--- config.mk ---
export PLATFORM = ihp-sg13g2
export DESIGN_NAME = prbs_err_counter
export DESIGN_NICKNAME = d
export VERILOG_FILES = /design/src/rtl/prbs_err_counter.sv
export SDC_FILE = /design/constraint.sdc
export NUM_CORES = 1
export LEC_CHECK = 0
export BUFFER_PORTS_ARGS = -buffer_cell sg13g2_buf_4
export CAP_MARGIN = 10
export CORE_AREA = 18 18 81 84
export DETAILED_ROUTE_END_ITERATION = 10
export DIE_AREA = 0 0 99 102
export HOLD_SLACK_MARGIN = 0.08
export SETUP_SLACK_MARGIN = 0.1
export SLEW_MARGIN = 20
export SYNTH_ARGS = -nofsm -noshare
export SYNTH_HDL_FRONTEND = slang
export SYNTH_SLANG_ARGS = --single-unit
--- constraint.sdc ---
create_clock -name clk -period 1.1 [get_ports clk]
set_input_delay 0.055 -clock clk [delete_from_list [all_inputs] [get_ports clk]]
set_output_delay 0.055 -clock clk [all_outputs]
set_load 0.01 [all_outputs]
--- src/rtl/prbs_err_counter.sv ---
// Saturating word-error counter; clear beats increment, reset beats both.
module prbs_err_counter #(
  parameter int ERR_W = 16
) (
  input  logic             clk,
  input  logic             rst,
  input  logic             clear_n,
  input  logic             inc,
  output logic [ERR_W-1:0] count
);

  always_ff @(posedge clk) begin
    if (rst)
      count <= '0;
    else if (!clear_n)
      count <= '0;
    else if (inc && (count != '1))
      count <= count + ERR_W'(1);
  end

endmodule

==> Word level (Yosys, flattened, before mapping) <==
Cells that the tools add are included.
{ "op_classes": {"n_eq_ne": 1, "add_sub_neg": 1, "reduce_logical": 2, "bitwise": 1} }
{ "ops": {"columns": ["operator", "n"], "rows": [
  ["16-bit by 1-bit adder with 16-bit output (second input constant)", 1],
  ["16-bit != test (second input constant)", 1],
  ["2-bit OR reduction", 1],
  ["1-bit logical AND", 1],
  ["1-bit inverter", 1]
]} }
{ "totals": {"register_bits": 16, "inputBits": 4, "out_inout_bits": 16, "word_cells": 6} }

==> Logic depth before layout (Yosys ltp) <==
Gate-level depths: netlist (run 1).
{ "logic_depth": {"ltp_word": 2, "ltp_mapped": 5, "depth_no_buf": 4} }

==> Least setup slack after synthesis (run 1) <==
OpenSTA, ideal clock, no wires.
{ "synth_path": {"path_kind": "reg2reg", "from": "register count[5]", "to": "register count[1]", "setup_ns": 0.130, "arrival_time_ns": 0.987, "slack_ns": -0.017, "n_path_buf": 0, "path_stages_with_launch": 5, "required_ns": 0.970, "cell_sequence": "dfrbpq_1 > nand4_1 > nor4_2 > a21oi_1 > nor3_1"} }
{ "synth_via": {"elab_chain_len": 2} }
{ "synth_lines": {"columns": ["item", "line", "source"], "rows": [
  ["start: declaration", "9", "output logic [ERR_W-1:0] count"],
  ["start signal: assignment", "18", "count <= count + ERR_W'(1);"],
  ["16-bit != test", "17", "else if (inc && (count != '1))"],
  ["1-bit logical AND", "17", null]
]} }
No other way between the ends.
A chain may end at the register's enable or synchronous reset.

==> Worst setup path after layout (run 1) <==
{ "layout_path": {"from": "register count[8]", "to": "register count[5]"} }
The elaborated chain is that of the path after synthesis.

==> results of run 1 <==
worst max-delay path: cells and delay by family, from the launching register on:
family | cells | cell delay [ns]
AND/OR/NAND/NOR | 3 | 0.33
buffers and inverters | 3 | 0.33
flip-flops | 1 | 0.22
AO/OA/AOI/OAI | 1 | 0.05
power by group through the flow:
stage / clock network, W / registers (W) / logic, W
after global routing: 0.000310 / 0.000784 / 0.0000420
after CTS: 0.000273 / 0.000785 / 0.0000354
after detailed placement: 0 / 0.000799 / 0.0000332
after floorplan: 0 / 0.000800 / 0.0000159
final: 0.000262 / 0.000787 / 0.0000368
after global placement: 0 / 0.000799 / 0.0000320
area by class of cell:
class                           count  share of cell area
Clock buffer                        8             0.02868
Inverter                            1            0.002326
Multi-Input combinational cell     74              0.3419
Sequential cell                    16              0.3411
Tie cell                           16             0.04961
Timing Repair Buffer               50              0.2364
cell usage after synthesis:
cell type	number	area, sq um
sg13g2_nor2b_1	1	9.072
sg13g2_buf_1	3	21.77
sg13g2_nand4_1	3	32.66
sg13g2_nor3_2	2	32.66
sg13g2_mux2_1	4	72.58
sg13g2_tiehi	1	7.258
sg13g2_nand2b_1	3	27.22
sg13g2_xnor2_1	1	14.52
sg13g2_nand3_1	11	99.79
sg13g2_or3_1	3	38.10
sg13g2_nand2_1	4	29.03
sg13g2_nor2_1	9	65.32
sg13g2_nor3_1	4	36.29
sg13g2_nor4_1	1	10.89
sg13g2_and2_1	6	54.43
sg13g2_o21ai_1	4	36.29
sg13g2_inv_1	1	5.443
sg13g2_and3_1	2	25.40
sg13g2_dfrbpq_1	16	783.8
sg13g2_and4_1	1	14.52
sg13g2_a21oi_1	13	117.9
sg13g2_nor4_2	2	43.55
final timing paths:
kind	start	to	slack (ns)	cells after the start
hold reg to reg	count[13]	count[13]	0.32	2
hold / removal	inc	count[0]	0.13	3
setup reg to reg	count[8]	count[5]	0.05	7
setup / recovery	count[8]	count[5]	0.05	7
metal layers:
layer   part of all wire  up-vias  global-route usage
Metal5                 0        -                   0
Metal4             0.028        0                   0
Metal3              0.40       21             0.07729
Metal2              0.57      384              0.1354
Metal1                 -      476                   -
stage by stage:
step,util,hold slack [ns]
floorplan,-,0.1851
global placement,0.5217,0.2645
detailed placement,0.5217,0.2832
CTS,0.5588,0.1189
global route,0.5837,0.1126
finish,0.5837,0.1323
what timing repair did:
action | in CTS | in global routing
pin swaps | 8 | 7
hold endpoints to repair | 1 | 0
setup buffers | 7 | 5
gates resized for setup | 3 | 16
endpoints found under the setup margin | 11 | 16
hold buffers | 1 | 0
kinds of logic (layout without fill, tap and decap cells):
kind of cell	Yosys count	after routing
mux	4	4
buf+inv	4	59
compound gates	17	17
flops	16	16
simple gates	52	52
other cells	1	16
xor+xnor	1	1
==> run_summary.xml, run 1 <==
<?xml version="1.0" encoding="UTF-8"?>
<metrics>
  <group name="die">
    <metric name="initial_core_util" unit="">0.3937</metric>
    <metric name="chipWidth" unit="microns">99</metric>
    <metric name="floorplan.tapcells" unit="">0</metric>
    <metric name="boundaryPins" unit="">20</metric>
    <metric name="die_area" unit="sq um">10100</metric>
    <metric name="core_area" unit="sq um">4010</metric>
    <metric name="std_cell_rows" unit="">17</metric>
    <metric name="die_y" unit="microns">102</metric>
  </group>
  <group name="finish">
    <metric name="num-fill-cells" unit="">234</metric>
    <metric name="flip_flop_count_of_the_largest_register_after_layout" unit="">16</metric>
    <metric name="multi_input_area" unit="sq um">800.2</metric>
    <metric name="drive_above_1_share" unit="">0.3333</metric>
    <metric name="design_area" unit="sq um">2341</metric>
    <metric name="final-seq-area" unit="sq um">798.3</metric>
    <metric name="largest-register" unit="">count</metric>
    <metric name="largest_registers" unit="">count (16)</metric>
    <metric name="mostFrequentLayoutCell" unit="">sg13g2_buf_1</metric>
    <metric name="layout-area-overhead-vs-synth" unit="%">48.28</metric>
    <metric name="mostFrequentLayoutCells" unit="">sg13g2_buf_1 (23), sg13g2_buf_4 (21), sg13g2_tiehi (16)</metric>
    <metric name="final_cells" unit="">165</metric>
    <metric name="number_of_nets_in_the_layout" unit="">168</metric>
    <metric name="diodes" unit="">0</metric>
  </group>
  <group name="sta">
    <metric name="max_slew.worst_pin.slew" unit="ns">0.3671</metric>
    <metric name="post_layout_worst_setup_margin" unit="ns">0.04878</metric>
    <metric name="min_period_over_period" unit="">0.9557</metric>
    <metric name="grt_setup_unrepaired" unit="">yes</metric>
    <metric name="slew_viol_final" unit="">0</metric>
    <metric name="setup_viol" unit="">0</metric>
    <metric name="fin_setup_tns" unit="ns">0</metric>
    <metric name="fin_skew" unit="ns">0.01264</metric>
    <metric name="fanout_violations" unit="">0</metric>
    <metric name="post-route-min-period" unit="ns">1.051</metric>
    <metric name="finalHoldViolCount" unit="">0</metric>
    <metric name="worst_slew_margin_rel" unit="">0.8536</metric>
    <metric name="maxClockFrequency" unit="MHz">951.3</metric>
  </group>
  <group name="critical_path">
    <metric name="cpMaxStageDelayCell" unit="">sg13g2_dfrbpq_2</metric>
    <metric name="critical_path.max_fanout" unit="">8</metric>
    <metric name="cp_slowest_stage_delay" unit="ns">0.22</metric>
    <metric name="crit_path_cell_trace" unit="">nand3_1, buf_4, nor4_2, buf_4, buf_1, or3_1, a21oi_1</metric>
    <metric name="required_time_of_the_critical_path" unit="ns">1.17</metric>
    <metric name="timing.critical_path.to_type" unit="">register</metric>
    <metric name="arrival" unit="ns">1.12</metric>
    <metric name="critPathLaunchType" unit="">register</metric>
    <metric name="critical_path.most_common_cell" unit="">sg13g2_buf_4</metric>
    <metric name="critical_path_class" unit="">reg2reg</metric>
  </group>
  <group name="global_routing">
    <metric name="antenna_found_initial" unit="">0</metric>
    <metric name="grt_usage" unit="">0.05173</metric>
    <metric name="grt_max_degree" unit="">9</metric>
    <metric name="grt_pass1_vias" unit="">904</metric>
    <metric name="first_pass_grt_wire_length" unit="microns">5536</metric>
    <metric name="grt_ovf" unit="">0</metric>
  </group>
  <group name="min_path">
    <metric name="path_class_of_the_lowest_slack_min_delay_path" unit="">in2reg</metric>
  </group>
  <group name="pwr">
    <metric name="power-per-cell-area" unit="nW/um^2">463.5</metric>
    <metric name="power.sequential.fraction" unit="">0.725</metric>
    <metric name="share_of_power_burned_in_the_clock_network" unit="">0.241</metric>
    <metric name="power_leakage" unit="nW">115.9</metric>
    <metric name="internal-power" unit="W">0.0009207</metric>
    <metric name="peakVddDrop" unit="mV">6.245</metric>
    <metric name="power.switching" unit="W">0.0001641</metric>
    <metric name="power.switching_fraction" unit="">0.1512</metric>
    <metric name="post-layout-total-power" unit="W">0.001085</metric>
    <metric name="comb_power_share" unit="">0.034</metric>
  </group>
  <group name="placement">
    <metric name="post-dp-hpwl" unit="microns">2542</metric>
    <metric name="port-buffer-count" unit="">19</metric>
    <metric name="gpl.final_weighted_congestion" unit="">0.4670</metric>
    <metric name="placedInstanceArea" unit="sq um">2092</metric>
    <metric name="pre_cts_ws" unit="ns">0.03805</metric>
    <metric name="dpl.cell_count" unit="">144</metric>
  </group>
  <group name="run_status">
    <metric name="outcome" unit="">complete, no violations</metric>
  </group>
  <group name="routing">
    <metric name="metal2_length" unit="microns">2026</metric>
    <metric name="ant_nets" unit="">0</metric>
    <metric name="drt_wl_total" unit="microns">3538</metric>
    <metric name="detail_route.drc_violations" unit="">0</metric>
    <metric name="post_drt_wl_per_cell" unit="microns">21.44</metric>
    <metric name="detailroute.via_count" unit="">881</metric>
    <metric name="detailroute.wirelength.metal4" unit="microns">98</metric>
    <metric name="drt_first_iter_violations" unit="">80</metric>
    <metric name="drt-pass1-iter-count" unit="">4</metric>
    <metric name="detail_route.vias_per_cell" unit="">5.339</metric>
    <metric name="metal3RoutedLength" unit="microns">1413</metric>
  </group>
  <group name="synthesis">
    <metric name="synth-compound-area-share" unit="">0.09770</metric>
    <metric name="ys_seq_area_frac" unit="">0.4966</metric>
    <metric name="netlist-cell-type-count" unit="">22</metric>
    <metric name="syn_area_per_cell" unit="sq um">16.62</metric>
    <metric name="synth-warning-count" unit="">1</metric>
    <metric name="synthesized_area_fraction_occupied_by_xor_and_xnor_cells" unit="">0.009195</metric>
    <metric name="synth_seq_cells" unit="">16</metric>
    <metric name="post_synth_mux_area_share" unit="">0.04598</metric>
    <metric name="yosys.area_share.simple" unit="">0.3287</metric>
    <metric name="largest_family_of_logic_cells_by_synthesized_area" unit="">simple AND/OR/NAND/NOR gates</metric>
    <metric name="synthesis.area" unit="sq um">1579</metric>
    <metric name="postSynthCellCount" unit="">95</metric>
  </group>
  <group name="clocking">
    <metric name="clock_path_buffers" unit="">2</metric>
    <metric name="cts.sinks" unit="">16</metric>
    <metric name="cts_buffers" unit="">5</metric>
    <metric name="cts_root_buffer" unit="">sg13g2_buf_2</metric>
    <metric name="cts.reportedPaths.clkPinSlew" unit="ns">0.05</metric>
    <metric name="cts-htree-levels" unit="">2</metric>
    <metric name="insertion_delay" unit="ns">0.19</metric>
    <metric name="tritoncts" unit="">done</metric>
  </group>
  <group name="job">
    <metric name="max_cap_violations" unit="">0</metric>
  </group>
</metrics>
No activity file was read; power rests on OpenSTA's default activity.
==> inputs of run 2 (changes only) <==
clock period = 0.9 ns   (was 1.1 ns; I/O delays follow)
==> run 2 against run 1 <==
Effect of this change: the flow now finishes with violations (negative setup slack); global-route usage up 0.16 points; total power up 23%; sequential share of layout area decreased by 1.5 points; count of clock-buffer cells in the layout did not move; die area stayed put; cell count grew 9.1%; maximum frequency barely moved; worst setup slack got worse by 0.20 ns; highest routed layer unchanged.
==> run_summary.xml, run 2 (synthesis gave the netlist of run 1 again) <==
<?xml version="1.0" encoding="UTF-8"?>
<metrics>
  <group name="run_status">
    <metric name="outcome" unit="">complete, but fails checks</metric>
    <metric name="failed_checks" unit="">negative setup slack</metric>
  </group>
  <group name="clocking">
    <metric name="cts.sinks" unit="">16</metric>
    <metric name="clock_path_buffers" unit="">2</metric>
    <metric name="insertion_delay" unit="ns">0.19</metric>
    <metric name="cts_buffers" unit="">5</metric>
    <metric name="cts_root_buffer" unit="">sg13g2_buf_2</metric>
    <metric name="tritoncts" unit="">done</metric>
    <metric name="cts_hold_buffers" unit="">0</metric>
    <metric name="cts-htree-levels" unit="">2</metric>
    <metric name="cts.reportedPaths.clkPinSlew" unit="ns">0.06</metric>
  </group>
  <group name="routing">
    <metric name="detail_route.vias_per_cell" unit="">5.028</metric>
    <metric name="drt_first_iter_violations" unit="">64</metric>
    <metric name="post_drt_wl_per_cell" unit="microns">18.92</metric>
    <metric name="dr.max_layer_used" unit="">Metal4</metric>
    <metric name="detailroute.via_count" unit="">905</metric>
    <metric name="detail_route.drc_violations" unit="">0</metric>
    <metric name="metal3RoutedLength" unit="microns">1386</metric>
    <metric name="detailroute.wirelength.metal4" unit="microns">25</metric>
    <metric name="drt_wl_total" unit="microns">3406</metric>
    <metric name="ant_nets" unit="">0</metric>
    <metric name="metal2_length" unit="microns">1994</metric>
    <metric name="drt-pass1-iter-count" unit="">4</metric>
  </group>
  <group name="finish">
    <metric name="largest-register" unit="">count</metric>
    <metric name="mostFrequentLayoutCells" unit="">sg13g2_buf_1 (38), sg13g2_buf_4 (22), sg13g2_tiehi (16)</metric>
    <metric name="drive_above_1_share" unit="">0.2833</metric>
    <metric name="diodes" unit="">0</metric>
    <metric name="flip_flop_count_of_the_largest_register_after_layout" unit="">16</metric>
    <metric name="num-fill-cells" unit="">234</metric>
    <metric name="layout-area-overhead-vs-synth" unit="%">54.60</metric>
    <metric name="mostFrequentLayoutCell" unit="">sg13g2_buf_1</metric>
    <metric name="number_of_nets_in_the_layout" unit="">183</metric>
    <metric name="design_area" unit="sq um">2440</metric>
    <metric name="largest_registers" unit="">count (16)</metric>
  </group>
  <group name="sta">
    <metric name="worst_slew_margin_rel" unit="">0.9378</metric>
    <metric name="grt_setup_unrepaired" unit="">yes</metric>
    <metric name="maxClockFrequency" unit="MHz">950.7</metric>
    <metric name="finalHoldViolCount" unit="">0</metric>
    <metric name="post_layout_worst_setup_margin" unit="ns">-0.1518</metric>
    <metric name="setup_viol" unit="">16</metric>
    <metric name="max_slew.worst_pin.slew" unit="ns">0.1559</metric>
    <metric name="slew_viol_final" unit="">0</metric>
    <metric name="fanout_violations" unit="">0</metric>
    <metric name="min_period_over_period" unit="">1.169</metric>
    <metric name="fin_skew" unit="ns">0.008549</metric>
    <metric name="post-route-min-period" unit="ns">1.052</metric>
  </group>
  <group name="die">
    <metric name="std_cell_rows" unit="">17</metric>
    <metric name="die_y" unit="microns">102</metric>
    <metric name="chipWidth" unit="microns">99</metric>
    <metric name="initial_core_util" unit="">0.3937</metric>
    <metric name="floorplan.tapcells" unit="">0</metric>
    <metric name="die_area" unit="sq um">10100</metric>
    <metric name="boundaryPins" unit="">20</metric>
    <metric name="core_area" unit="sq um">4010</metric>
  </group>
  <group name="global_routing">
    <metric name="grt_max_degree" unit="">9</metric>
    <metric name="grt_pass1_vias" unit="">940</metric>
    <metric name="grt_ovf" unit="">0</metric>
    <metric name="antenna_found_initial" unit="">0</metric>
    <metric name="first_pass_grt_wire_length" unit="microns">5702</metric>
    <metric name="grt_usage" unit="">0.05330</metric>
  </group>
  <group name="critical_path">
    <metric name="timing.critical_path.to_type" unit="">register</metric>
    <metric name="depth_of_the_critical_timing_path_with_buffers_and_inverters_included" unit="">7</metric>
    <metric name="critical_path.max_fanout" unit="">8</metric>
    <metric name="critPathLaunchType" unit="">register</metric>
    <metric name="arrival" unit="ns">1.13</metric>
    <metric name="crit_path_cell_trace" unit="">nand4_1, buf_4, buf_1, nor4_2, buf_8, nor3_2, mux2_1</metric>
    <metric name="rr_worst_depth" unit="">7</metric>
    <metric name="cpMaxStageDelayCell" unit="">sg13g2_dfrbpq_2</metric>
    <metric name="cpLargestDelayFamily" unit="">buffers and inverters</metric>
    <metric name="cp_slowest_stage_delay" unit="ns">0.19</metric>
    <metric name="critical_path_class" unit="">reg2reg</metric>
    <metric name="required_time_of_the_critical_path" unit="ns">0.97</metric>
    <metric name="critical_path.n_buffers_inverters" unit="">3</metric>
  </group>
  <group name="placement">
    <metric name="post-dp-hpwl" unit="microns">2607</metric>
    <metric name="placedInstanceArea" unit="sq um">2293</metric>
    <metric name="gpl.final_weighted_congestion" unit="">0.4829</metric>
    <metric name="port-buffer-count" unit="">19</metric>
  </group>
  <group name="pwr">
    <metric name="power_leakage" unit="nW">109.0</metric>
    <metric name="post-layout-total-power" unit="W">0.001332</metric>
    <metric name="peakVddDrop" unit="mV">3.282</metric>
    <metric name="power-per-cell-area" unit="nW/um^2">545.9</metric>
  </group>
  <group name="min_path">
    <metric name="path_class_of_the_lowest_slack_min_delay_path" unit="">in2reg</metric>
    <metric name="whs_path_depth" unit="">4</metric>
  </group>
  <group name="job">
    <metric name="max_cap_violations" unit="">0</metric>
  </group>
</metrics>
-- run 2: area by class of cell --
| class | instances | area [sq um] | share of cell area |
|---|---|---|---|
| sequential | 16 | 794.7 | 0.3257 |
| multi-input combinational | 74 | 796.5 | 0.3264 |
| inverter | 1 | 5.443 | 0.002230 |
| tie | 16 | 116.1 | 0.04758 |
| clock buffer | 8 | 67.13 | 0.02751 |
| timing repair buffer | 65 | 660.4 | 0.2706 |
-- run 2: through the flow --
| stage | setup slack, ns | setup TNS (ns) | utilization | instances | hold slack [ns] |
|---|---|---|---|---|---|
| after floorplan | -0.1672 | -1.505 | - | 110 | 0.1751 |
| after global placement | -0.06754 | -0.5387 | 0.5719 | 167 | 0.3071 |
| after detailed placement | -0.1248 | -1.165 | 0.5719 | 167 | 0.3222 |
| after CTS | -0.1327 | -1.266 | 0.5995 | 177 | 0.1291 |
| after global routing | -0.2543 | -3.219 | 0.6086 | 180 | 0.1390 |
| final | -0.1518 | -1.810 | 0.6086 | 180 | 0.1451 |
-- run 2: worst paths after layout --
path                               start  slack, ns   endpoint
worst max-delay path            count[7]      -0.15   count[4]
worst min-delay path             clear_n       0.15  count[10]
worst max register to register  count[7]      -0.15   count[4]
worst min register to register  count[3]       0.35   count[3]
-- run 2: tightest hold or removal path, stage by stage --
cell,delay (ns)
sg13g2_buf_4,0.06
sg13g2_nand2b_1,0.06
sg13g2_nor2_1,0.04
sg13g2_mux2_1,0.11
-- run 2: power breakdown --
| part | internal, W | total [W] | switching [W] |
|---|---|---|---|
| Sequential | 0.000960 | 0.000960 | 0.000000729 |
| Combinational | 0.0000182 | 0.0000456 | 0.0000274 |
| Clock | 0.000147 | 0.000326 | 0.000179 |
-- run 2: timing repair --
action	4_1_cts	5_1_grt
setup endpoints to repair	16	16
gates cloned	0	0
pin swaps	8	7
gates resized for setup	7	3
setup buffers	2	3
-- run 2: metal layers --
| metal | global-route usage | vias up |
|---|---|---|
| Metal1 | - | 509 |
| Metal2 | 0.1429 | 388 |
| Metal3 | 0.07692 | 8 |
| Metal4 | 0 | 0 |
| Metal5 | 0 | - |
==> inputs of run 3 (changes only) <==
ABC_AREA = 1   (was unset)
PLACE_DENSITY = 0.67   (was unset)
==> run 3 against run 2 <==
Effect of this change: the run still ends with negative setup slack unresolved; first-iteration DRC count is 14% lower; cell area grew 1.5%; sequential cell count did not move; synthesized cell count grew 22%; highest routed layer unchanged; clock skew down 0.0032 ns; total power is 2.9% higher; largest cell class is now registers.
==> run_summary.xml, run 3 <==
<?xml version="1.0" encoding="UTF-8"?>
<metrics>
  <group name="synthesis">
    <metric name="synth-warning-count" unit="">1</metric>
    <metric name="yosys_most_used_dff" unit="">sg13g2_dfrbpq_1</metric>
    <metric name="netlist-cell-type-count" unit="">21</metric>
    <metric name="yosysTopAreaCellShare" unit="">0.4726</metric>
    <metric name="syn_area_per_cell" unit="sq um">14.30</metric>
    <metric name="most_common_cell_in_the_netlist" unit="">sg13g2_nand2_1</metric>
    <metric name="ys_seq_area_frac" unit="">0.4726</metric>
    <metric name="synth_seq_cells" unit="">16</metric>
    <metric name="synthesis.area" unit="sq um">1658</metric>
    <metric name="postSynthCellCount" unit="">116</metric>
    <metric name="post_synth_main_area_contributors" unit="">sg13g2_dfrbpq_1 (47%), sg13g2_nand2_1 (10%), sg13g2_a21oi_1 (7.7%)</metric>
    <metric name="netlist_top_cells_count" unit="">sg13g2_nand2_1 (23), sg13g2_dfrbpq_1 (16), sg13g2_a21oi_1 (14)</metric>
    <metric name="yosys.area.top_type" unit="">sg13g2_dfrbpq_1</metric>
  </group>
  <group name="clocking">
    <metric name="tritoncts" unit="">done</metric>
    <metric name="cts.reportedPaths.clkPinSlew" unit="ns">0.06</metric>
    <metric name="cts.sinks" unit="">16</metric>
    <metric name="cts_buffers" unit="">5</metric>
    <metric name="cts_root_buffer" unit="">sg13g2_buf_2</metric>
    <metric name="clock_path_buffers" unit="">2</metric>
    <metric name="insertion_delay" unit="ns">0.19</metric>
    <metric name="cts-htree-levels" unit="">2</metric>
  </group>
  <group name="finish">
    <metric name="largest-register" unit="">count</metric>
    <metric name="largest_registers" unit="">count (16)</metric>
    <metric name="mostFrequentLayoutCells" unit="">sg13g2_buf_1 (38), sg13g2_buf_4 (20), sg13g2_nand2_1 (17)</metric>
    <metric name="mostFrequentLayoutCell" unit="">sg13g2_buf_1</metric>
    <metric name="flip_flop_count_of_the_largest_register_after_layout" unit="">16</metric>
    <metric name="layout-area-overhead-vs-synth" unit="%">49.34</metric>
    <metric name="final-seq-area" unit="sq um">791.1</metric>
    <metric name="num-fill-cells" unit="">227</metric>
    <metric name="number_of_nets_in_the_layout" unit="">197</metric>
    <metric name="design_area" unit="sq um">2477</metric>
    <metric name="multi_input_area" unit="sq um">782.0</metric>
    <metric name="diodes" unit="">0</metric>
    <metric name="drive_above_1_share" unit="">0.2887</metric>
  </group>
  <group name="global_routing">
    <metric name="grt_usage" unit="">0.05017</metric>
    <metric name="grt_ovf" unit="">0</metric>
    <metric name="first_pass_grt_wire_length" unit="microns">5500</metric>
    <metric name="grt_max_degree" unit="">9</metric>
    <metric name="antenna_found_initial" unit="">0</metric>
    <metric name="grt_pass1_vias" unit="">910</metric>
  </group>
  <group name="min_path">
    <metric name="hold_path_startpoint" unit="">inc</metric>
    <metric name="path_class_of_the_lowest_slack_min_delay_path" unit="">in2reg</metric>
  </group>
  <group name="critical_path">
    <metric name="cp_slowest_stage_delay" unit="ns">0.20</metric>
    <metric name="rr_startpoint" unit="">count[0]</metric>
    <metric name="critical_path.most_common_cell" unit="">sg13g2_nor3_2</metric>
    <metric name="critical_path_class" unit="">reg2reg</metric>
    <metric name="crit_path_cell_trace" unit="">nand2_2, nor3_2, nand4_1, nor3_2, nand3_1, nor3_2, nand3_1, buf_4, nand2_2, nor2b_1, nor3_1</metric>
    <metric name="critical_path.max_fanout" unit="">8</metric>
    <metric name="ff2ff_setup_slack" unit="ns">-0.56</metric>
    <metric name="cp-startpoint" unit="">count[0]</metric>
    <metric name="required_time_of_the_critical_path" unit="ns">0.96</metric>
    <metric name="cpMaxStageDelayCell" unit="">sg13g2_dfrbpq_2</metric>
    <metric name="timing.critical_path.to_type" unit="">register</metric>
    <metric name="arrival" unit="ns">1.52</metric>
    <metric name="critPathLaunchType" unit="">register</metric>
  </group>
  <group name="sta">
    <metric name="worst_slew_margin_rel" unit="">0.9299</metric>
    <metric name="fanout_violations" unit="">0</metric>
    <metric name="fin_skew" unit="ns">0.005373</metric>
    <metric name="fin_setup_tns" unit="ns">-8.510</metric>
    <metric name="min_period_over_period" unit="">1.618</metric>
    <metric name="final_hold_slack" unit="ns">0.1081</metric>
    <metric name="finalHoldViolCount" unit="">0</metric>
    <metric name="post_layout_worst_setup_margin" unit="ns">-0.5558</metric>
    <metric name="grt_setup_unrepaired" unit="">yes</metric>
    <metric name="max_slew.worst_pin.slew" unit="ns">0.1758</metric>
    <metric name="slew_viol_final" unit="">0</metric>
    <metric name="setup_viol" unit="">16</metric>
    <metric name="post-route-min-period" unit="ns">1.456</metric>
    <metric name="maxClockFrequency" unit="MHz">686.9</metric>
  </group>
  <group name="die">
    <metric name="floorplan.tapcells" unit="">0</metric>
    <metric name="boundaryPins" unit="">20</metric>
    <metric name="die_y" unit="microns">102</metric>
    <metric name="chipWidth" unit="microns">99</metric>
    <metric name="die_area" unit="sq um">10100</metric>
    <metric name="core_area" unit="sq um">4010</metric>
    <metric name="initial_core_util" unit="">0.4136</metric>
    <metric name="std_cell_rows" unit="">17</metric>
  </group>
  <group name="routing">
    <metric name="detailroute.wirelength.metal4" unit="microns">60</metric>
    <metric name="detail_route.drc_violations" unit="">0</metric>
    <metric name="drt_first_iter_violations" unit="">55</metric>
    <metric name="metal3RoutedLength" unit="microns">1275</metric>
    <metric name="ant_nets" unit="">0</metric>
    <metric name="drt_wl_total" unit="microns">3255</metric>
    <metric name="metal2_length" unit="microns">1920</metric>
    <metric name="post_drt_wl_per_cell" unit="microns">16.78</metric>
    <metric name="detailroute.via_count" unit="">922</metric>
    <metric name="drt-pass1-iter-count" unit="">4</metric>
    <metric name="detail_route.vias_per_cell" unit="">4.753</metric>
  </group>
  <group name="placement">
    <metric name="gpl.final_weighted_congestion" unit="">0.4590</metric>
    <metric name="port-buffer-count" unit="">19</metric>
    <metric name="post-dp-hpwl" unit="microns">2560</metric>
    <metric name="placedInstanceArea" unit="sq um">2270</metric>
  </group>
  <group name="pwr">
    <metric name="power-per-cell-area" unit="nW/um^2">553.7</metric>
    <metric name="post-layout-total-power" unit="W">0.001371</metric>
    <metric name="peakVddDrop" unit="mV">5.274</metric>
    <metric name="power_leakage" unit="nW">107.5</metric>
  </group>
  <group name="job">
    <metric name="max_cap_violations" unit="">0</metric>
  </group>
  <group name="run_status">
    <metric name="outcome" unit="">complete, but fails checks</metric>
    <metric name="failed_checks" unit="">negative setup slack</metric>
  </group>
</metrics>
==> run 3: kinds of logic after synthesis <==
family                 share of synthesized area
flip-flops                                0.4726
buffers and inverters                    0.08534
AND/OR/NAND/NOR                           0.3118
other                                   0.004376
AO/OA/AOI/OAI                            0.09081
XOR/XNOR                                 0.03501
==> run 3: path summary, 6_finish.rpt <==
kind                to  cells after the start
max reg2reg  count[13]                     11
max          count[13]                     11
min           count[4]                      4
min reg2reg   count[1]                      3
==> run 3: final cells by class <==
cell class | instances | area share
flip-flops and latches | 16 | 0.3194
multi-input cells | 80 | 0.3158
repair buffers | 59 | 0.2549
tie cells | 16 | 0.04689
inverters | 15 | 0.03590
clock buffers | 8 | 0.02711
==> run 3: metal layers <==
| layer | part of all wire | track usage |
|---|---|---|
| Metal5 | 0 | 0 |
| Metal4 | 0.018 | 0 |
| Metal3 | 0.39 | 0.07358 |
| Metal2 | 0.59 | 0.1331 |
==> run 3: where the power goes <==
group / internal [W] / switching [W] / total [W]
Clock: 0.000147 / 0.000174 / 0.000321
Combinational: 0.0000358 / 0.0000459 / 0.0000817
Sequential: 0.000966 / 0.00000254 / 0.000968
==> run 3: metrics by stage <==
stage	util	setup slack [ns]	cells
2_1_floorplan	-	-0.5637	131
4_1_cts	0.6036	-0.5254	192
5_1_grt	0.6176	-0.7475	194
3_5_place_dp	0.5661	-0.5703	180
3_3_place_gp	0.5661	-0.4790	180
6_report	0.6176	-0.5558	194
==> run 3: critical path, delay by kind of cell, from the launching register on <==
family / cells / cell delay (ns)
simple gates: 10 / 1.02
flops: 1 / 0.20
buf+inv: 1 / 0.10
==> run 3: repair_timing <==
item	4_1_cts	5_1_grt
pin swaps	2	4
endpoints found under the hold margin	3	0
cloned	0	0
endpoints found under the setup margin	16	16
gates resized for setup	7	10
setup buffers	3	2
hold buffers	1	0
